This run uses the ASAP7 PDK with modified .lib files. The gates' delay, capacitance and power values were changed, so the results differ from those of the original ASAP7. The other PDK files (.lef, .gds, wire RC) are unchanged.

==> config.mk <==
export PLATFORM = asap7
export DESIGN_NAME = ifetch_unit
export DESIGN_NICKNAME = d
export VERILOG_FILES = /design/src/rtl/mips_pkg.sv /design/src/rtl/ifetch_fifo.sv /design/src/rtl/ifetch_unit.sv
export SDC_FILE = /design/constraint.sdc
export NUM_CORES = 1
export LEC_CHECK = 0
export BUFFER_PORTS_ARGS = -buffer_cell BUFx2_ASAP7_75t_R
export CAP_MARGIN = 25
export CORE_ASPECT_RATIO = 0.75
export CORE_MARGIN = 1.5
export CORE_UTILIZATION = 35
export CORNER = WC
export CTS_BUF_LIST = BUFx16f_ASAP7_75t_R
export CTS_CLUSTER_DIAMETER = 10
export DETAILED_ROUTE_END_ITERATION = 7
export REMOVE_ABC_BUFFERS = 1
export SETUP_SLACK_MARGIN = 30.0
export SKIP_LAST_GASP = 1
export SLEW_MARGIN = 20
export SYNTH_ARGS = -nofsm -noshare
export SYNTH_HDL_FRONTEND = slang
export SYNTH_SLANG_ARGS = --single-unit
export WC_NLDM_LIB_FILES = /design/modified/asap7sc7p5t_AO_RVT_SS_nldm_211120.lib /design/modified/asap7sc7p5t_INVBUF_RVT_SS_nldm_220122.lib /design/modified/asap7sc7p5t_OA_RVT_SS_nldm_211120.lib /design/modified/asap7sc7p5t_SIMPLE_RVT_SS_nldm_211120.lib /design/modified/asap7sc7p5t_SEQ_RVT_SS_nldm_220123.lib
==> constraint.sdc <==
# times in ps, capacitances in fF
create_clock -name clk -period 1219 [get_ports clk]
set_clock_uncertainty 10 [all_clocks]
set_input_delay 243.8 -clock clk [delete_from_list [all_inputs] [get_ports clk]]
set_output_delay 243.8 -clock clk [all_outputs]
set_load 10 [all_outputs]
==> src/rtl/mips_pkg.sv <==
// Shared definitions for the MIPS fetch path: reset vector, instruction width,
// the buffered fetch entry and the word-alignment helper.
package mips_pkg;

    localparam logic [31:0] RESET_PC  = 32'h0000_3000;
    localparam int          INSTR_W   = 32;
    localparam logic [INSTR_W-1:0] NOP_INSTR = 32'h0000_0000;

    typedef struct packed {
        logic [31:0]        pc;
        logic [INSTR_W-1:0] instr;
    } fetch_entry_t;

    function automatic logic [31:0] word_addr(input logic [31:0] addr);
        return {addr[31:2], 2'b00};
    endfunction

endpackage

==> src/rtl/ifetch_fifo.sv <==
// Instruction buffer between memory responses and decode: a synchronous FIFO
// of {pc, instr} entries where clear overrides push and pop.
import mips_pkg::*;

module ifetch_fifo #(
    parameter int DEPTH = 2
) (
    input  logic                   clk,
    input  logic                   rst,
    input  logic                   push,
    input  logic                   pop,
    input  logic                   clear,
    input  fetch_entry_t           wdata,
    output fetch_entry_t           rdata,
    output logic [$clog2(DEPTH):0] count,
    output logic                   empty,
    output logic                   full
);

    localparam int AW = $clog2(DEPTH);
    localparam int CW = AW + 1;

    fetch_entry_t   mem_r [DEPTH];
    logic [AW-1:0]  wr_ptr_r;
    logic [AW-1:0]  rd_ptr_r;
    logic [CW-1:0]  count_r;
    logic           push_ok_s;
    logic           pop_ok_s;

    assign empty     = (count_r == {CW{1'b0}});
    assign full      = (count_r == CW'(DEPTH));
    assign pop_ok_s  = pop && !empty;
    // A push into a full buffer is only taken when the head leaves the same cycle.
    assign push_ok_s = push && (!full || pop_ok_s);
    assign rdata     = mem_r[rd_ptr_r];
    assign count     = count_r;

    // Storage, pointers and occupancy.
    always_ff @(posedge clk) begin
        if (rst) begin
            wr_ptr_r <= {AW{1'b0}};
            rd_ptr_r <= {AW{1'b0}};
            count_r  <= {CW{1'b0}};
            for (int i = 0; i < DEPTH; i++) begin
                mem_r[i] <= '{pc: 32'h0000_0000, instr: NOP_INSTR};
            end
        end else if (clear) begin
            wr_ptr_r <= {AW{1'b0}};
            rd_ptr_r <= {AW{1'b0}};
            count_r  <= {CW{1'b0}};
        end else begin
            if (push_ok_s) begin
                mem_r[wr_ptr_r] <= wdata;
                wr_ptr_r        <= wr_ptr_r + AW'(1);
            end
            if (pop_ok_s) begin
                rd_ptr_r <= rd_ptr_r + AW'(1);
            end
            case ({push_ok_s, pop_ok_s})
                2'b10:   count_r <= count_r + CW'(1);
                2'b01:   count_r <= count_r - CW'(1);
                default: count_r <= count_r;
            endcase
        end
    end

endmodule

==> src/rtl/ifetch_unit.sv <==
// Instruction-fetch stage: issues one read at a time to instruction memory,
// buffers returned words with their PCs and hands them to decode.
import mips_pkg::*;

module ifetch_unit #(
    parameter int DEPTH = 2
) (
    input  logic               clk,
    input  logic               rst,
    input  logic [31:0]        pc,
    output logic               pc_en,
    input  logic               flush,
    output logic               imem_req,
    output logic [31:0]        imem_addr,
    input  logic               imem_gnt,
    input  logic               imem_rvalid,
    input  logic [INSTR_W-1:0] imem_rdata,
    output logic               id_valid,
    output logic [INSTR_W-1:0] id_instr,
    output logic [31:0]        id_pc,
    input  logic               id_ready
);

    localparam int CW = $clog2(DEPTH) + 1;

    logic           outstanding_r;
    logic           drop_r;
    logic [31:0]    req_pc_r;
    logic           req_s;
    logic           grant_s;
    logic           deq_s;
    logic           credit_s;
    logic           resp_s;
    logic           push_s;
    logic           empty_s;
    logic           full_s;
    logic [CW-1:0]  count_s;
    logic [CW-1:0]  occupancy_s;
    fetch_entry_t   head_s;
    fetch_entry_t   wdata_s;

    assign deq_s       = !empty_s && id_ready;
    // The in-flight read already owns a slot, so it counts against the buffer.
    assign occupancy_s = count_s + CW'(outstanding_r);
    assign credit_s    = (!full_s && (occupancy_s < CW'(DEPTH))) || deq_s;

    // Request only when no read is pending (or it completes now) and a slot is free.
    always_comb begin
        req_s = 1'b0;
        if (!rst && !flush && (!outstanding_r || imem_rvalid) && credit_s) begin
            req_s = 1'b1;
        end else begin
            req_s = 1'b0;
        end
    end

    assign grant_s   = req_s && imem_gnt;
    assign resp_s    = imem_rvalid && outstanding_r;
    assign push_s    = resp_s && !drop_r && !flush;
    assign wdata_s   = '{pc: req_pc_r, instr: imem_rdata};

    assign imem_req  = req_s;
    assign imem_addr = word_addr(pc);
    assign pc_en     = !rst && (flush || grant_s);

    assign id_valid  = !empty_s;
    assign id_instr  = head_s.instr;
    assign id_pc     = head_s.pc;

    // Outstanding-read and late-response drop tracking.
    always_ff @(posedge clk) begin
        if (rst) begin
            outstanding_r <= 1'b0;
            drop_r        <= 1'b0;
            req_pc_r      <= RESET_PC;
        end else begin
            if (grant_s) begin
                outstanding_r <= 1'b1;
                req_pc_r      <= pc;
            end else if (resp_s) begin
                outstanding_r <= 1'b0;
            end
            if (flush) begin
                drop_r <= outstanding_r && !imem_rvalid;
            end else if (resp_s) begin
                drop_r <= 1'b0;
            end
        end
    end

    ifetch_fifo #(.DEPTH(DEPTH)) u_fifo (
        .clk   (clk),
        .rst   (rst),
        .push  (push_s),
        .pop   (deq_s),
        .clear (flush),
        .wdata (wdata_s),
        .rdata (head_s),
        .count (count_s),
        .empty (empty_s),
        .full  (full_s)
    );

endmodule

==> asap7_excerpts/config.mk <==
# Excerpt of asap7/config.mk
# The design's config.mk overrides what is set with ?=.
export DONT_USE_CELLS          = *x1p*_ASAP7* *xp*_ASAP7*
export DONT_USE_CELLS          += SDF* ICG*
export PLACE_DENSITY ?= 0.60
export MIN_ROUTING_LAYER       ?= M2
export MIN_CLK_ROUTING_LAYER   ?= M4
export MAX_ROUTING_LAYER       ?= M7
==> asap7_excerpts/tech.lef <==
# Excerpt of asap7/lef/asap7_tech_1x_201209.lef
LAYER M1
  TYPE ROUTING ;
  DIRECTION VERTICAL ;
  PITCH 0.036 ;
  WIDTH 0.018 ;
END M1
LAYER M2
  TYPE ROUTING ;
  DIRECTION HORIZONTAL ;
  WIDTH 0.018 ;
  PITCH 0.045 0.036 ;
END M2
LAYER M3
  TYPE ROUTING ;
  DIRECTION VERTICAL ;
  PITCH 0.036 ;
  WIDTH 0.018 ;
END M3
LAYER M4
  TYPE ROUTING ;
  DIRECTION HORIZONTAL ;
  PITCH 0.048 ;
  WIDTH 0.024 ;
END M4
LAYER M5
  TYPE ROUTING ;
  DIRECTION VERTICAL ;
  PITCH 0.048 ;
  WIDTH 0.024 ;
END M5
LAYER M6
  TYPE ROUTING ;
  DIRECTION HORIZONTAL ;
  PITCH 0.064 ;
  WIDTH 0.032 ;
END M6
LAYER M7
  TYPE ROUTING ;
  DIRECTION VERTICAL ;
  PITCH 0.064 ;
  WIDTH 0.032 ;
  TYPE ROUTING ;
  DIRECTION VERTICAL ;
END M7
# Excerpt of asap7/lef/asap7sc7p5t_28_R_1x_220121a.lef
SITE asap7sc7p5t
  CLASS CORE ;
  SIZE 0.054 BY 0.270 ;
END asap7sc7p5t
==> asap7_excerpts/setRC.tcl <==
# Excerpt of asap7/setRC.tcl
# Resistance in kohm and capacitance in fF, per um of wire. Final timing uses extracted values instead.
set_layer_rc -layer M2 -resistance 4.62311E-02 -capacitance 1.84542E-01
set_layer_rc -layer M3 -resistance 3.63251E-02 -capacitance 1.53955E-01
set_layer_rc -layer M4 -resistance 2.03083E-02 -capacitance 1.89434E-01
set_layer_rc -layer M5 -resistance 1.93005E-02 -capacitance 1.71593E-01
set_layer_rc -layer M6 -resistance 1.18619E-02 -capacitance 1.76146E-01
set_layer_rc -layer M7 -resistance 1.25311E-02 -capacitance 1.47030E-01
set_wire_rc -signal -resistance 3.23151E-02 -capacitance 1.73323E-01
set_wire_rc -clock -resistance 5.13971E-02 -capacitance 1.44549E-01
==> asap7_excerpts/modified/cells.lib <==
/* Modified .lib (not the original ASAP7 values) */
/* An excerpt, not the whole library; the values are the modified ones that the flow read. It holds,
   for a selection of cell families, the type with the most total area after synthesis (run 1). Some
   cells of the worst setup path after layout (run 1) are included. Some of that path's arcs have
   their delay table, with only the index points near the path's slews and loads. Of an arc's
   conditions, only those that set its delay on the path are kept. Further tables are examples, with
   their first few index points only. All files have the units and conditions of the first. Other
   cells, attributes and tables are omitted. */
/* /design/modified/asap7sc7p5t_AO_RVT_SS_nldm_211120.lib (modified) */
library (asap7sc7p5t_AO_RVT_SS_nldm_211120) {
  delay_model : table_lookup;
  capacitive_load_unit (1,ff);
  leakage_power_unit : "1pW";
  time_unit : "1ps";
  voltage_unit : "1V";
  nom_voltage : 0.63;
  lu_table_template (delay_template_7x7_x1) {
    variable_1 : input_net_transition;
    variable_2 : total_output_net_capacitance;
  }
  power_lut_template (power_template_7x7_x1) {
    variable_1 : input_transition_time;
    variable_2 : total_output_net_capacitance;
  }
  cell (AOI211x1_ASAP7_75t_R) {
    area : 0.17496;
    leakage_power () {
      value : 1237.88;
    }
    pin (Y) {
      direction : output;
      function : "(!A1 * !B * !C) + (!A2 * !B * !C)";
      timing () {
        related_pin : "A1";
        timing_sense : negative_unate;
        timing_type : combinational;
        cell_rise (delay_template_7x7_x1) {
          index_1 ("5, 10, 20");
          index_2 ("0.72, 1.44");
          values ( \
            "20.4256, 27.5572", \
            "21.8732, 29.0105", \
            "24.1739, 31.3558" \
          );
        }
      }
      internal_power () {
        related_pin : "C";
        when : "(!A1 * !A2 * !B)";
        rise_power (power_template_7x7_x1) {
          index_1 ("5, 10, 20");
          index_2 ("0.72, 1.44, 2.88");
          values ( \
            "0.108446, 0.109607, 0.110457", \
            "0.106188, 0.107484, 0.109021", \
            "0.103782, 0.104794, 0.106747" \
          );
        }
      }
    }
    pin (A1) {
      direction : input;
      capacitance : 0.996558;
    }
    pin (A2) {
      direction : input;
      capacitance : 1.10415;
    }
    pin (B) {
      direction : input;
      capacitance : 1.07435;
    }
    pin (C) {
      direction : input;
      capacitance : 1.18478;
    }
  }
}
/* /design/modified/asap7sc7p5t_INVBUF_RVT_SS_nldm_220122.lib (modified) */
library (asap7sc7p5t_INVBUF_RVT_SS_nldm_211120) {
  lu_table_template (delay_template_7x7_x1) {
    variable_1 : input_net_transition;
    variable_2 : total_output_net_capacitance;
  }
  cell (BUFx2_ASAP7_75t_R) {
    area : 0.0729;
    leakage_power () {
      value : 1414.43;
    }
    pin (Y) {
      direction : output;
      function : "A";
      timing () {
        related_pin : "A";
        timing_sense : positive_unate;
        timing_type : combinational;
        cell_rise (delay_template_7x7_x1) {
          index_1 ("10, 20, 40");
          index_2 ("2.88, 5.76, 11.52");
          values ( \
            "42.6946, 55.6022, 80.9332", \
            "47.48, 60.5339, 85.7655", \
            "56.6945, 69.7604, 94.8788" \
          );
        }
      }
    }
    pin (A) {
      direction : input;
      capacitance : 0.69897;
    }
  }
  cell (BUFx3_ASAP7_75t_R) {
    area : 0.08748;
    pin (Y) {
      direction : output;
      function : "A";
      timing () {
        related_pin : "A";
        timing_sense : positive_unate;
        timing_type : combinational;
        cell_fall (delay_template_7x7_x1) {
          index_1 ("160, 320");
          index_2 ("5.76, 11.52, 23.04");
          values ( \
            "97.2207, 111.383, 137.327", \
            "122.863, 137.923, 164.259" \
          );
        }
      }
    }
    pin (A) {
      direction : input;
      capacitance : 0.811036;
    }
  }
  cell (BUFx6f_ASAP7_75t_R) {
    area : 0.1458;
    pin (Y) {
      direction : output;
      function : "A";
      timing () {
        related_pin : "A";
        timing_sense : positive_unate;
        timing_type : combinational;
        cell_fall (delay_template_7x7_x1) {
          index_1 ("40, 80");
          index_2 ("5.76, 11.52, 23.04");
          values ( \
            "52.7799, 60.3615, 73.8068", \
            "66.8038, 74.8378, 88.5932" \
          );
        }
      }
    }
    pin (A) {
      direction : input;
      capacitance : 1.54455;
    }
  }
  cell (INVx1_ASAP7_75t_R) {
    area : 0.04374;
    leakage_power () {
      value : 728.373;
    }
    pin (Y) {
      direction : output;
      function : "!A";
      timing () {
        related_pin : "A";
        timing_sense : negative_unate;
        timing_type : combinational;
        cell_rise (delay_template_7x7_x1) {
          index_1 ("5, 10, 20");
          index_2 ("0.72, 1.44");
          values ( \
            "11.8239, 17.4017", \
            "13.9295, 19.5459", \
            "18.0999, 23.8343" \
          );
        }
      }
    }
    pin (A) {
      direction : input;
      capacitance : 0.810272;
    }
  }
}
/* /design/modified/asap7sc7p5t_OA_RVT_SS_nldm_211120.lib (modified) */
library (asap7sc7p5t_OA_RVT_SS_nldm_211120) {
  lu_table_template (delay_template_7x7_x1) {
    variable_1 : input_net_transition;
    variable_2 : total_output_net_capacitance;
  }
  power_lut_template (power_template_7x7_x1) {
    variable_1 : input_transition_time;
    variable_2 : total_output_net_capacitance;
  }
  cell (OA211x2_ASAP7_75t_R) {
    area : 0.11664;
    leakage_power () {
      value : 2401.85;
    }
    pin (Y) {
      direction : output;
      function : "(A1 * B * C) + (A2 * B * C)";
      internal_power () {
        related_pin : "C";
        when : "(!A1 * A2 * B)";
        rise_power (power_template_7x7_x1) {
          index_1 ("5, 10");
          index_2 ("1.44, 2.88");
          values ( \
            "0.0879644, 0.0902696", \
            "0.0875509, 0.0898628" \
          );
        }
      }
    }
    pin (A1) {
      direction : input;
      capacitance : 0.49777;
    }
    pin (A2) {
      direction : input;
      capacitance : 0.529543;
    }
    pin (B) {
      direction : input;
      capacitance : 0.401436;
    }
    pin (C) {
      direction : input;
      capacitance : 0.412672;
    }
  }
  cell (OA21x2_ASAP7_75t_R) {
    area : 0.10206;
    pin (Y) {
      direction : output;
      function : "(A1 * B) + (A2 * B)";
      timing () {
        related_pin : "B";
        timing_sense : positive_unate;
        timing_type : combinational;
        when : "(A1 * !A2)";
        cell_rise (delay_template_7x7_x1) {
          index_1 ("40, 80");
          index_2 ("1.44, 2.88, 5.76");
          values ( \
            "34.1594, 39.0812, 47.6935", \
            "41.1754, 46.2407, 55.0117" \
          );
        }
      }
    }
    pin (A1) {
      direction : input;
      capacitance : 0.564306;
    }
    pin (A2) {
      direction : input;
      capacitance : 0.597216;
    }
    pin (B) {
      direction : input;
      capacitance : 0.584769;
    }
  }
}
/* /design/modified/asap7sc7p5t_SIMPLE_RVT_SS_nldm_211120.lib (modified) */
library (asap7sc7p5t_SIMPLE_RVT_SS_nldm_211120) {
  lu_table_template (delay_template_7x7_x1) {
    variable_1 : input_net_transition;
    variable_2 : total_output_net_capacitance;
  }
  cell (AND4x1_ASAP7_75t_R) {
    area : 0.10206;
    leakage_power () {
      value : 1604.74;
    }
    pin (Y) {
      direction : output;
      function : "(A * B * C * D)";
      timing () {
        related_pin : "A";
        timing_sense : positive_unate;
        timing_type : combinational;
        cell_rise (delay_template_7x7_x1) {
          index_1 ("5, 10");
          index_2 ("0.72, 1.44");
          values ( \
            "37.6154, 43.8693", \
            "38.6124, 44.844" \
          );
        }
      }
    }
    pin (A) {
      direction : input;
      capacitance : 0.691326;
    }
    pin (B) {
      direction : input;
      capacitance : 0.638676;
    }
    pin (C) {
      direction : input;
      capacitance : 0.634136;
    }
    pin (D) {
      direction : input;
      capacitance : 0.658101;
    }
  }
  cell (NAND2x1_ASAP7_75t_R) {
    area : 0.08748;
    leakage_power () {
      value : 1121.89;
    }
    pin (Y) {
      direction : output;
      function : "(!A) + (!B)";
      timing () {
        related_pin : "B";
        timing_sense : negative_unate;
        timing_type : combinational;
        cell_rise (delay_template_7x7_x1) {
          index_1 ("40, 80");
          index_2 ("0.72, 1.44");
          values ( \
            "30.4993, 38.7918", \
            "40.6205, 51.8921" \
          );
        }
      }
    }
    pin (A) {
      direction : input;
      capacitance : 1.38735;
    }
    pin (B) {
      direction : input;
      capacitance : 1.38667;
    }
  }
  cell (NOR3x1_ASAP7_75t_R) {
    area : 0.16038;
    leakage_power () {
      value : 1966.98;
    }
    pin (Y) {
      direction : output;
      function : "(!A * !B * !C)";
      timing () {
        related_pin : "A";
        timing_sense : negative_unate;
        timing_type : combinational;
        cell_rise (delay_template_7x7_x1) {
          index_1 ("5, 10");
          index_2 ("0.72, 1.44");
          values ( \
            "17.6483, 23.7637", \
            "19.0017, 25.1835" \
          );
        }
      }
    }
    pin (A) {
      direction : input;
      capacitance : 1.76841;
    }
    pin (B) {
      direction : input;
      capacitance : 1.71421;
    }
    pin (C) {
      direction : input;
      capacitance : 1.64969;
    }
  }
  cell (OR4x1_ASAP7_75t_R) {
    area : 0.10206;
    leakage_power () {
      value : 785.042;
    }
    pin (Y) {
      direction : output;
      function : "(A) + (B) + (C) + (D)";
      timing () {
        related_pin : "A";
        timing_sense : positive_unate;
        timing_type : combinational;
        cell_rise (delay_template_7x7_x1) {
          index_1 ("5, 10");
          index_2 ("0.72, 1.44, 2.88");
          values ( \
            "26.4865, 33.1913, 46.0361", \
            "29.0613, 35.7673, 48.6821" \
          );
        }
      }
    }
    pin (A) {
      direction : input;
      capacitance : 0.548448;
    }
    pin (B) {
      direction : input;
      capacitance : 0.504781;
    }
    pin (C) {
      direction : input;
      capacitance : 0.500794;
    }
    pin (D) {
      direction : input;
      capacitance : 0.519697;
    }
  }
  cell (TIELOx1_ASAP7_75t_R) {
    area : 0.04374;
    leakage_power () {
      value : 1.60881;
    }
    pin (L) {
      direction : output;
      function : "0";
    }
  }
  cell (XNOR2x2_ASAP7_75t_R) {
    area : 0.16038;
    leakage_power () {
      value : 1803.98;
    }
    pin (Y) {
      direction : output;
      function : "(A * B) + (!A * !B)";
      timing () {
        related_pin : "A";
        timing_sense : positive_unate;
        timing_type : combinational;
        when : "B";
        cell_rise (delay_template_7x7_x1) {
          index_1 ("5, 10, 20");
          index_2 ("1.44, 2.88, 5.76");
          values ( \
            "28.6811, 33.9741, 43.1197", \
            "29.8713, 35.1663, 44.3127", \
            "32.2173, 37.5026, 46.6518" \
          );
        }
      }
    }
    pin (A) {
      direction : input;
      capacitance : 1.00143;
    }
    pin (B) {
      direction : input;
      capacitance : 0.953258;
    }
  }
}
/* /design/modified/asap7sc7p5t_SEQ_RVT_SS_nldm_220123.lib (modified) */
library (asap7sc7p5t_SEQ_RVT_SS_nldm_220123) {
  lu_table_template (delay_template_7x7) {
    variable_1 : input_net_transition;
    variable_2 : total_output_net_capacitance;
  }
  power_lut_template (passive_power_template_7x1) {
    variable_1 : input_transition_time;
  }
  cell (DFFHQNx1_ASAP7_75t_R) {
    area : 0.2916;
    leakage_power () {
      value : 2392.66;
    }
    pin (QN) {
      direction : output;
      function : "IQN";
    }
    pin (CLK) {
      direction : input;
      capacitance : 0.620827;
      internal_power () {
        when : "(!D * !QN)";
        fall_power (passive_power_template_7x1) {
          index_1 ("5, 10");
          values ( \
            "0.415198, 0.413263" \
          );
        }
      }
    }
    pin (D) {
      direction : input;
      capacitance : 0.729369;
    }
    ff (IQN,IQNN) {
      clocked_on : "CLK";
      next_state : "!D";
    }
  }
  cell (DFFHQNx3_ASAP7_75t_R) {
    area : 0.32076;
    pin (QN) {
      direction : output;
      function : "IQN";
      timing () {
        related_pin : "CLK";
        timing_sense : non_unate;
        timing_type : rising_edge;
        cell_fall (delay_template_7x7) {
          index_1 ("10, 20, 40, 80");
          index_2 ("11.52, 23.04");
          values ( \
            "213.146, 253.814", \
            "218.492, 259.091", \
            "228.892, 269.504", \
            "244.924, 285.487" \
          );
        }
      }
    }
    pin (CLK) {
      direction : input;
      capacitance : 0.621989;
    }
    pin (D) {
      direction : input;
      capacitance : 0.729806;
    }
    ff (IQN,IQNN) {
      clocked_on : "CLK";
      next_state : "!D";
    }
  }
}
# results with the modified .lib
=== Word-level counts from Yosys, hierarchy flattened ===
Memories as Yosys holds them, arrays and structs flattened. A register that Yosys moved wholly into a read port is not among the register bits.
Cells that the tools add are included.

* Muxes and demuxes: 16
* Reductions and logical operators: 30
* $lt $le $gt $ge: 1
* $add $sub $neg: 5
* Eq/ne operators: 3

{| class="wikitable"
|+ Operators by type and width
! operator !! number
|-
| 2-to-1 mux 64 bit || 1
|-
| OR reduction 64 bit || 1
|-
| 2-to-1 mux 1 bit || 14
|-
| logical AND 1 bit || 13
|-
| logical NOT 1 bit || 7
|-
| nonzero test 2 bit || 3
|-
| equality test 2 bit, second input constant || 2
|-
| logical OR 1 bit || 4
|-
| case mux 2 bit (2 select lines) || 1
|-
| adder 1 bit, second input constant || 2
|-
| adder 2 x 1 -> 2 bit || 1
|-
| adder 2 x 1 -> 2 bit, second input constant || 1
|-
| equality test 2 x 1 -> 1 bit, second input constant || 1
|-
| logical NOT 2 bit || 1
|-
| less-than comparator 2 bit, second input constant || 1
|-
| OR reduction 2 bit || 1
|-
| subtractor 2 x 1 -> 2 bit, second input constant || 1
|}

* Memory bits (writable): 128
* Memories kept: 1
* Register bits: 38
* Output and inout bits: 99

{| class="wikitable"
|+ Memories
! memory !! words !! bits a word !! read ports !! clocked after Yosys merged registers in !! write ports !! RTL line !! RTL
|-
| u_fifo.mem_r || 2 || 64 || 1 || 1 || 2 || ifetch_fifo.sv:23 || <nowiki>fetch_entry_t mem_r [DEPTH];</nowiki>
|}

=== Logic depth before layout (Yosys ltp) ===
Gate-level depths: netlist (run 1).

* Word-level depth: 12
* Gate-level depth with buffers: 7
* Gate-level depth less buffers: 4

=== Modules after synthesis ===
A second synthesis (run 1) with hierarchy kept.

* Cell total of the unflattened synthesis: 937
* Area total of the unflattened synthesis: 119.352 µm²

{| class="wikitable"
|+ Modules (own cells, without submodules)
! module !! area an instance (µm²) !! sequential area each (µm²) !! cells each !! instances
|-
| ifetch_fifo || 96.228 || 38.783 || 744 || 1
|-
| ifetch_unit || 23.124 || 9.914 || 193 || 1
|}

=== Least setup slack after synthesis (run 1) ===
No wires, ideal clock.

* Path kind: input-to-output
* Start point: input rst
* End point: output pc_en
* Cell stages on the path: 7
* Arrival: 644.7 ps
* Path slack: 320.5 ps
* Path buffers: 3
* Data required time: 965.2 ps
* Path through: BUFx3 -> NOR2x2 -> OA211x2 -> BUFx2 -> NAND2x2 -> BUFx2 -> AOI21x1

* Cells in the longest elaborated chain, start to end: 8

{| class="wikitable"
|+ Ends and longest elaborated chain
! element !! RTL line !! RTL
|-
| start, declared || ifetch_unit.sv:9 || <nowiki>input logic rst,</nowiki>
|-
| logical NOT 1 bit (*) || ifetch_unit.sv:50, ifetch_unit.sv:64 ||
|-
| logical AND 1 bit (3 in a row) || ifetch_unit.sv:50 || <nowiki>if (!rst && !flush && (!outstanding_r || imem_rvalid) && credit_s) begin</nowiki>
|-
| 2-to-1 mux 1 bit || ifetch_unit.sv:50 ||
|-
| logical AND 1 bit || ifetch_unit.sv:57 || <nowiki>assign grant_s = req_s && imem_gnt;</nowiki>
|-
| logical OR 1 bit || ifetch_unit.sv:64 || <nowiki>assign pc_en = !rst && (flush || grant_s);</nowiki>
|-
| logical AND 1 bit (*) || ifetch_unit.sv:64 ||
|-
| end, declared || ifetch_unit.sv:11 || <nowiki>output logic pc_en,</nowiki>
|}

Mark *: on every way between the ends. The rest lies on a longest branch, timed or not.

=== Cells and area after synthesis (run 1), for the excerpt's cell types ===
{| class="wikitable"
|+ Instances and area
! library cell !! number !! total area (µm²)
|-
| DFFHQNx1 || 167 || 48.697
|-
| AOI211x1 || 65 || 11.372
|-
| OA211x2 || 97 || 11.314
|-
| BUFx2 || 115 || 8.384
|-
| OA21x2 || 72 || 7.348
|-
| AND4x1 || 65 || 6.634
|-
| OR4x1 || 65 || 6.634
|-
| INVx1 || 138 || 6.036
|-
| NAND2x1 || 69 || 6.036
|-
| BUFx3 || 11 || 0.962
|-
| NOR3x1 || 1 || 0.160
|-
| XNOR2x2 || 1 || 0.160
|-
| BUFx6f || 1 || 0.146
|-
| TIELOx1 || 1 || 0.044
|-
| other types (12) || 57 || 6.211
|-
| all cells || 925 || 120.139
|}

=== Slew, load and delay along the final worst setup path (run 1) ===
Loads are pin plus wire capacitance. Wire resistance can move a delay away from a plain table lookup.

* Path kind: reg-to-output
* Launch clock arrival: 134.1 ps

{| class="wikitable"
|+ Arcs
! library cell !! arc !! edge in and out !! wire delay to the input (ps) !! input slew (ps) !! fanout !! load capacitance (fF) !! cell delay (ps)
|-
| DFFHQNx3 || CLK to QN || rise to fall || 0.0 || 31.3 || 18 || 20.49 || 252.9
|-
| BUFx3 || A to Y || fall to fall || 5.1 || 183.8 || 5 || 6.47 || 102.4
|-
| BUFx6f || A to Y || fall to fall || 1.2 || 47.9 || 13 || 15.70 || 66.7
|-
| BUFx6f || A to Y || fall to fall || 3.7 || 50.2 || 14 || 15.77 || 67.7
|-
| NAND2x1 || B to Y || fall to rise || 3.1 || 50.1 || 1 || 0.64 || 32.0
|-
| OA21x2 || B to Y || rise to rise || 0.0 || 48.5 || 1 || 1.03 || 34.2
|-
| BUFx2 || A to Y || rise to rise || 0.1 || 14.7 || 1 || 10.14 || 76.5
|}

* Arrival: 780.9 ps
* Data required time: 965.2 ps
* Path slack: 184.3 ps

# results with the modified .lib
==> out/metrics.cfg, run 1 <==
[synthesis]
synth_area_um2 = 120.1
yosysUniqueCellTypes = 26
syn_inst = 925
ys_ff_latch = 167
seq_area_frac_synth = 0.4053
yosys_warnings = 1
syn_avg_cell_area_um2 = 0.1299

[layout]
fillerInstances = 1627
diodes = 0
regArea_um2 = 48.76
area_growth_pct = 13.11
multi_input_area_um2 = 54.56
layout-drive-gt1-share = 0.3982
nNetsFinal = 1084
utilization = 0.4068

[worst_setup_path]
crit_chain = BUFx3, BUFx6f, BUFx6f, NAND2x1, OA21x2, BUFx2
crit_family = buffers and inverters
crit_top_cell = BUFx6f
worst_ep_required_time_ps = 965
slowest_delay_ps = 253
worstPathMaxFanout = 18
worst-path-buf-inv = 4
critPathKind = reg2out
cpMaxStageDelayCell = DFFHQNx3
reg2reg_slack_ps = 451
start_kind = register
crit_path_end_kind = output port
cp.arrival_ps = 781

[sta]
maxSlewViolCount = 0
rsz0062_at_grt = false
post-route-period-util = 0.8488
worst_pin_slew_ps = 237.0
maxSlewHeadroom = 0.2592
period_minus_slack_ps = 1035
hold_viol_final = 0
setup_violations = 0
max_freq_mhz = 966.5

[drt]
via_count = 8893
dr.pass1.iters = 4
drt_iter0_drc = 153
drt-vias-per-instance = 7.780
route.m4.wl_um = 314
drc = 0
drtAntennaViolNets = 0
wl_per_cell_um = 2.581
wl_m2_mm = 1.279
routed_wirelength_mm = 2.950
wl_m3_mm = 1.266

[grt]
overflow = 0
grt_pass1_vias = 7906
grtUsageTotal = 0.07468
grt_max_degree = 67
grt_pass1_wl_mm = 4.436

[outcome]
status = finished, final reports clean

[cts]
hold_buffers = 0
cts_setup_buffers = 0
cts_root_buf = BUFx16f
cts_resized = 0
cts_made_buffers = 17
htree_num_levels = 4
clock_latency_ps = 134
clk_pin_slew_ps = 31
clock-sinks = 167
cts_tree = done
clockBufferDepth = 2

[power_and_ir_drop]
power_density_nw_per_um2 = 2255
p_total_uw = 306.4
ir_drop_mv = 1.122
p_leak_nw = 1676

[placement]
io_buffers = 166
dp.final_hpwl_mm = 1.912
place.gp.congestion = 0.5281

[die]
initial_core_util = 0.3597
core_area_um2 = 334.0
die_w_um = 24.39
fp-row-count = 58
fp.dieH_um = 19.05
io_pins = 169
die_area_um2 = 464.6

[flow_run]
maxCapViolCount = 0

[min_path]
hold_class = reg2reg

-- cell type report --
type	count	share of cell area
timing repair buffer	201	0.1214
tap	116	0.02489
multi-input combinational	487	0.4015
tie	2	0.0006438
clock inverter	15	0.008047
clock buffer	17	0.04013
inverter	138	0.04464
sequential	167	0.3588
-- kinds of logic (layout without fill, tap and decap cells) --
family	Yosys count	after routing	share of synthesized area
simple gates	212	212	0.1720
buf+inv	270	371	0.1402
xor+xnor	1	1	0.001335
compound gates	274	274	0.2808
other cells	1	2	0.0003641
flops	167	167	0.4053
-- layer usage --
metal | up-vias | share of wire | track usage
M1 | 3404 | - | -
M2 | 4871 | 0.43 | 0.1897
M3 | 519 | 0.43 | 0.1306
M4 | 99 | 0.11 | 0.02901
M5 | 0 | 0.031 | 0.01859
M6 | 0 | 0 | 0
M7 | - | 0 | 0
-- sequential cells by signal, indices dropped and copies added, names as in the netlist, named ones only --
signal,cells
u_fifo.mem_r,128
req_pc_r,32
u_fifo.count,2
drop_r,1
outstanding_r,1
u_fifo.rd_ptr_r,1
u_fifo.wr_ptr_r,1
-- synthesized netlist by cell type, drive strengths merged --
library cell	number	area (um^2)
OA211	97	11.31
INV	138	6.036
OR5	1	0.1166
AND3	3	0.2624
OR3	5	0.4374
AO21	35	3.062
NAND2	70	6.182
NOR2	1	0.1458
OA21	72	7.348
AOI211	65	11.37
XNOR2	1	0.1604
AO32	1	0.1166
TIELO	1	0.04374
AO221	1	0.1458
BUF	132	10.80
OR4	65	6.634
AND4	65	6.634
AOI21	2	0.2333
NOR3	1	0.1604
OAI22	1	0.1458
AND2	1	0.08748
DFFHQN	167	48.70
-- cells in the final DEF, fill, tap and decap left out, types with 2 or more instances in the layout --
| cell type | n |
|---|---|
| AND3x1 | 3 |
| OR4x1 | 65 |
| INVx3 | 4 |
| OA21x2 | 72 |
| AOI211x1 | 65 |
| AOI21x1 | 2 |
| BUFx5 | 5 |
| NAND2x1 | 69 |
| TIELOx1 | 2 |
| INVx4 | 3 |
| BUFx12f | 2 |
| BUFx2 | 173 |
| AND4x1 | 65 |
| DFFHQNx3 | 2 |
| BUFx6f | 7 |
| INVx5 | 2 |
| DFFHQNx1 | 165 |
| BUFx12 | 2 |
| OA211x2 | 97 |
| BUFx16f | 17 |
| BUFx3 | 9 |
| OR3x1 | 5 |
| INVx2 | 7 |
| INVx1 | 137 |
| AO21x1 | 35 |
-- where the power goes --
group          leakage [nW]  total, mW  switching (mW)  internal [mW]
Combinational          1240     0.0289          0.0194        0.00831
Clock                   107      0.155          0.0723         0.0828
Sequential              325      0.122         0.00185          0.120
Total                  1680      0.306          0.0935          0.211
-- metrics by stage --
step	std cells	worst slack [ps]	cell area [um^2]	TNS, ps	hold WS (ps)
after floorplan	794	-701.4	109.4	-99968	122.3
after global placement	1097	225.8	127.0	0	127.2
final	1143	184.3	135.9	0	127.2
after CTS	1137	207.4	134.9	0	126.3
after detailed placement	1105	225.8	128.3	0	126.9
after global routing	1143	161.0	135.9	0	126.1
-- final timing paths --
| check | from | to | cells past startpoint |
|---|---|---|---|
| max reg2reg | outstanding_r | u_fifo.mem_r[0][2] | 6 |
| max | register | id_instr[13] | 6 |
| min reg2reg | u_fifo.mem_r[0][25] | u_fifo.mem_r[0][25] | 1 |
| min | u_fifo.mem_r[0][25] | u_fifo.mem_r[0][25] | 1 |
Power figures use the tool's default switching activity.
==> run 2: changes to the inputs <==
==> constraint.sdc (replaced) <==
# times in ps, capacitances in fF
create_clock -name clk -period 850 [get_ports clk]
set_clock_uncertainty 10 [all_clocks]
set_input_delay 170 -clock clk [delete_from_list [all_inputs] [get_ports clk]]
set_output_delay 170 -clock clk [all_outputs]
set_load 10 [all_outputs]
# results with the modified .lib
==> run 2 against run 1 <==
  * Final cell count grew 1.4%
  * Utilization grew 1.6 points
  * Register-to-register slack lost 330 ps
  * First-iteration DRC count grew 3.9%
  * Critical endpoint is now id_pc[27]
  * Design area grew 4.0%
  * Critical path depth is the same
  * Hold slack lost 70 ps
  * Power grew 44%
==> out/metrics.cfg, run 2 (synthesis gave the netlist of run 1 again) <==
[outcome]
status = finished, final reports clean

[cts]
htree_num_levels = 4
clockBufferDepth = 2
clk_pin_slew_ps = 31
clock-sinks = 167
clock_latency_ps = 138
cts_made_buffers = 17
cts_root_buf = BUFx16f
cts_tree = done

[grt]
grtUsageTotal = 0.07677
overflow = 0
grt_max_degree = 130
grt_pass1_wl_mm = 4.510
grt_pass1_vias = 8045

[worst_setup_path]
crit_path_end_kind = output port
crit_chain = BUFx6f, BUFx6f, BUFx16f, NAND2x1, OA21x2, BUFx2
start_kind = register
slowest_delay_ps = 167
cpMaxStageDelayCell = DFFHQNx3
critPathKind = reg2out
crit_top_cell = BUFx6f
worst_ep_required_time_ps = 670
worstPathMaxFanout = 29
cp.arrival_ps = 639

[drt]
drt_iter0_drc = 159
wl_per_cell_um = 2.720
route.m4.wl_um = 315
via_count = 9136
wl_m2_mm = 1.368
drt-vias-per-instance = 7.883
drtAntennaViolNets = 0
dr.pass1.iters = 3
routed_wirelength_mm = 3.152
wl_m3_mm = 1.387
drc = 0

[sta]
maxSlewViolCount = 0
setup_ws_ps = 30.57
period_minus_slack_ps = 819.4
setup_violations = 0
hold_viol_final = 0
max_freq_mhz = 1220
setup_tns_ps = 0
maxSlewHeadroom = 0.2420
rsz0062_at_grt = true
worst_pin_slew_ps = 242.5
post-route-period-util = 0.9640

[power_and_ir_drop]
p_leak_nw = 1846
ir_drop_mv = 1.615
power_density_nw_per_um2 = 3126

[die]
io_pins = 169
core_area_um2 = 334.0
die_w_um = 24.39
initial_core_util = 0.3597
fp.dieH_um = 19.05
die_area_um2 = 464.6
fp-row-count = 58

[flow_run]
maxCapViolCount = 0

[layout]
diodes = 0
utilization = 0.4233
finalInstanceArea_um2 = 141.4
layout-drive-gt1-share = 0.4084
largest_reg_flops = 128
mostFrequentLayoutCells = 163 x DFFHQNx1, 158 x BUFx2, 138 x INVx1
fillerInstances = 1686
area_growth_pct = 17.68
top_register = u_fifo.mem_r
nNetsFinal = 1100
final_common_cell = DFFHQNx1

[placement]
post_dp_cell_area_um2 = 127.6
pre_cts_slack_ps = 132.3
dp.final_hpwl_mm = 1.778
io_buffers = 166
place.gp.congestion = 0.5173

[min_path]
hold_class = in2reg

[run 2: through the flow]
| step | cells | total power, mW | hold WS [ps] |
|---|---|---|---|
| 5_1_grt | 1159 | 0.4516 | 52.40 |
| 2_1_floorplan | 794 | 0.1999 | 122.3 |
| 3_3_place_gp | 1096 | 0.2221 | 127.3 |
| 4_1_cts | 1130 | 0.4426 | 50.85 |
| 6_report | 1159 | 0.4420 | 56.96 |
| 3_5_place_dp | 1098 | 0.2223 | 126.9 |
[run 2: layer usage]
metal  track usage  part of all wire  up-vias
M1               -                 -     3436
M2          0.1938              0.43     5027
M3          0.1353              0.44      583
M4         0.03151              0.10       90
M5         0.01739             0.025        0
M6               0                 0        0
M7               0                 0        -
[run 2: path summary, 6_finish.rpt]
kind	start	to	slack [ps]	cells past startpoint
max	register	id_pc[27]	31	6
min	pc[12]	req_pc_r[12]	57	2
max reg2reg	outstanding_r	u_fifo.mem_r[0][25]	121	6
min reg2reg	u_fifo.mem_r[0][8]	u_fifo.mem_r[0][8]	127	1
[run 2: report_power, final]
group	switching, mW	internal, mW	total (mW)
Clock	0.105	0.119	0.225
Sequential	0.00258	0.172	0.175
Combinational	0.0281	0.0127	0.0422
[run 2: final cells by class]
class / count / area, um^2 / area share
timing repair buffer: 217 / 21.93 / 0.1551
inverter: 138 / 6.065 / 0.04290
clock inverter: 15 / 1.123 / 0.007941
tie: 2 / 0.08748 / 0.0006187
multi-input combinational: 487 / 54.56 / 0.3859
clock buffer: 17 / 5.453 / 0.03857
tap: 116 / 3.383 / 0.02392
sequential: 167 / 48.78 / 0.3451
[run 2: timing repair]
item                                   4_1_cts  5_1_grt
setup endpoints to repair                   12       46
hold buffers                                 0        0
gates resized for setup                      2       69
cloned                                       0        6
setup buffers                                0       14
endpoints found under the hold margin        0        0
[run 2: critical path, delay by kind of cell (launching register included)]
kind / cells / cell delay [ps]
buffers and inverters: 4 / 261
AND/OR/NAND/NOR: 1 / 32
AO/OA/AOI/OAI: 1 / 36
flip-flops: 1 / 167
==> run 3: changes to the inputs <==
--- a/config.mk
+++ b/config.mk
@@ -20,5 +20,7 @@
 export SLEW_MARGIN = 20
 export SYNTH_ARGS = -nofsm -noshare
 export SYNTH_HDL_FRONTEND = slang
+export SYNTH_HIERARCHICAL = 1
+export SYNTH_MINIMUM_KEEP_SIZE = 0
 export SYNTH_SLANG_ARGS = --single-unit
 export WC_NLDM_LIB_FILES = /design/modified/asap7sc7p5t_AO_RVT_SS_nldm_211120.lib /design/modified/asap7sc7p5t_INVBUF_RVT_SS_nldm_220122.lib /design/modified/asap7sc7p5t_OA_RVT_SS_nldm_211120.lib /design/modified/asap7sc7p5t_SIMPLE_RVT_SS_nldm_211120.lib /design/modified/asap7sc7p5t_SEQ_RVT_SS_nldm_220123.lib
# results with the modified .lib
==> run 3 against run 2 <==
  * Critical path depth decreased by 2
  * Clock power increased by 7%
  * Largest cell class unchanged
  * Critical path type unchanged
  * Hold slack got worse by 9.3 ps
  * Setup slack improved by 12 ps
  * Utilization decreased by 1.1 points
  * Fmax increased by 1.5%
  * Die area decreased by 0.56%
  * Wire length decreased by 13%
  * Largest power group unchanged
  * Sequential share of layout area increased by 0.99 points
  * Design area decreased by 2.9%
==> out/metrics.cfg, run 3 <==
[outcome]
status = finished, final reports clean

[die]
initial_core_util = 0.3582
fp-row-count = 58
io_pins = 169
die_area_um2 = 461.9
fp.dieH_um = 18.99
die_w_um = 24.32
core_area_um2 = 333.2

[sta]
hold_viol_final = 0
rsz0062_at_grt = true
max_freq_mhz = 1239
maxSlewViolCount = 0
period_minus_slack_ps = 807.4
maxSlewHeadroom = 0.1727
post-route-period-util = 0.9499
worst_pin_slew_ps = 264.7
setup_violations = 0
setup_tns_ps = 0

[synthesis]
synth_area_um2 = 119.4
syn_avg_cell_area_um2 = 0.1274
synth_area_leaders = DFFHQNx1 41%, OA21x2 11%, OAI22x1 7.8%
ys_top_cells_by_count = 167 x DFFHQNx1, 132 x OA21x2, 104 x INVx1, 83 x BUFx2, 69 x AO21x1
synth_async_sr_flop_share = 0
ys_ff_latch = 167
yosys_warnings = 33
yosysUniqueCellTypes = 31
synthMostInstantiatedCell = DFFHQNx1
syn_inst = 937
synth_top_area_cell = DFFHQNx1
netlist.area_leader.share = 0.4080
seq_area_frac_synth = 0.4080
ys.flop_type = DFFHQNx1

[min_path]
worstHoldEndpoint = u_fifo/mem_r[1][10]
hold_start = imem_rdata[10]
hold_class = in2reg
holdPathStages = 2

[layout]
multi_input_area_um2 = 55.77
mostFrequentLayoutCells = 175 x BUFx2, 165 x DFFHQNx1, 132 x OA21x2
largest_reg_flops = 128
fillerInstances = 1729
diodes = 0
top_register = u_fifo/mem_r
nNetsFinal = 1108
regArea_um2 = 48.74
layout-drive-gt1-share = 0.4177
area_growth_pct = 15.06
final_common_cell = BUFx2

[cts]
hold_buffers = 0
clk_pin_slew_ps = 38
clockBufferDepth = 2
cts_root_buf = BUFx16f
cts_made_buffers = 17
cts_tree = done
htree_num_levels = 4
clock-sinks = 167
clock_latency_ps = 137

[drt]
route.m4.wl_um = 208
wl_m3_mm = 1.173
wl_per_cell_um = 2.342
drt-vias-per-instance = 7.132
top_layer_used = M5
drtAntennaViolNets = 0
dr.pass1.iters = 3
via_count = 8323
drc = 0
drt_iter0_drc = 134
routed_wirelength_mm = 2.733
wl_m2_mm = 1.246

[worst_setup_path]
reg2reg_slack_ps = 107
worst_ep_required_time_ps = 670
cp.arrival_ps = 627
timing.rr.end = u_fifo/mem_r[1][26]
crit_path_end_kind = output port
reg2reg_depth = 9
start_kind = register
critPathKind = reg2out
r2r-start = outstanding_r
worstPathMaxFanout = 74

[power_and_ir_drop]
power_density_nw_per_um2 = 3280
p_leak_nw = 1862
ir_drop_mv = 1.452
p_total_uw = 450.5

[placement]
place.gp.congestion = 0.5301
io_buffers = 166
dp.final_hpwl_mm = 1.643

[grt]
overflow = 0
grt_pass1_wl_mm = 4.131
grt_max_degree = 75
grt_pass1_vias = 7599
grtUsageTotal = 0.06993

[flow_run]
maxCapViolCount = 0

-- run 3: logic make-up (layout without fill, tap and decap cells) --
kind of cell | after synthesis | count (layout) | synth area share
AOI/OAI and AO/OA | 303 | 303 | 0.2822
and+or+nand+nor | 245 | 245 | 0.1824
buffers and inverters | 219 | 332 | 0.1244
DFF | 167 | 167 | 0.4080
xor gates and xnor gates | 2 | 2 | 0.002688
other | 1 | 2 | 0.0003665
-- run 3: area by class of cell --
class                           count  area share
Inverter                          107     0.03472
Tap cell                          116     0.02463
Sequential cell                   167      0.3549
Clock inverter                     15     0.02113
Timing Repair Buffer              193      0.1182
Multi-Input combinational cell    550      0.4061
Clock buffer                       17     0.03971
Tie cell                            2   0.0006370
-- run 3: what timing repair did --
action	4_1_cts	5_1_grt
pin swaps	0	0
gates resized for setup	2	5
gates cloned	0	0
endpoints found under the hold margin	0	0
setup buffers	1	5
setup endpoints to repair	25	58
-- run 3: worst max-delay path: stages (launching register included) --
cell	delay, ps
DFFHQNx3	194
BUFx16f	103
NAND2x1	52
OA21x2	35
BUFx2	79
-- run 3: worst max-delay path by stage --
stage / from / to / cells past startpoint
global route: register / id_pc[16] / 4
finish: register / id_instr[9] / 4
detailed placement: u_fifo/count[1] / req_pc_r[10] / 8
floorplan: register / id_instr[0] / 1
CTS: register / id_instr[7] / 4
global placement: rst / req_pc_r[4] / 7
-- run 3: report_power, final --
| group | internal (mW) | switching, mW | leakage, nW | total, mW |
|---|---|---|---|---|
| combinational | 0.0111 | 0.0245 | 1420 | 0.0370 |
| sequential | 0.171 | 0.00110 | 324 | 0.172 |
| clock | 0.122 | 0.119 | 120 | 0.241 |
-- run 3: through the flow --
stage,std cells,hold slack (ps),setup slack (ps),utilization,instance area (um^2)
final,1167,47.69,42.59,0.4122,137.3
after global routing,1167,45.13,24.62,0.4122,137.3
after CTS,1156,45.03,23.55,0.4062,135.3
after detailed placement,1123,121.6,109.5,0.3808,126.9
after global placement,1123,120.6,119.4,0.3808,126.9
after floorplan,826,115.8,-996.6,-,109.3
-- run 3: metal layers --
| metal | vias to the layer above | global-route usage |
|---|---|---|
| M5 | 0 | 0.02100 |
| M3 | 370 | 0.1236 |
| M1 | 3285 | - |
| M6 | 0 | 0 |
| M7 | - | 0 |
| M2 | 4559 | 0.1747 |
| M4 | 109 | 0.02526 |
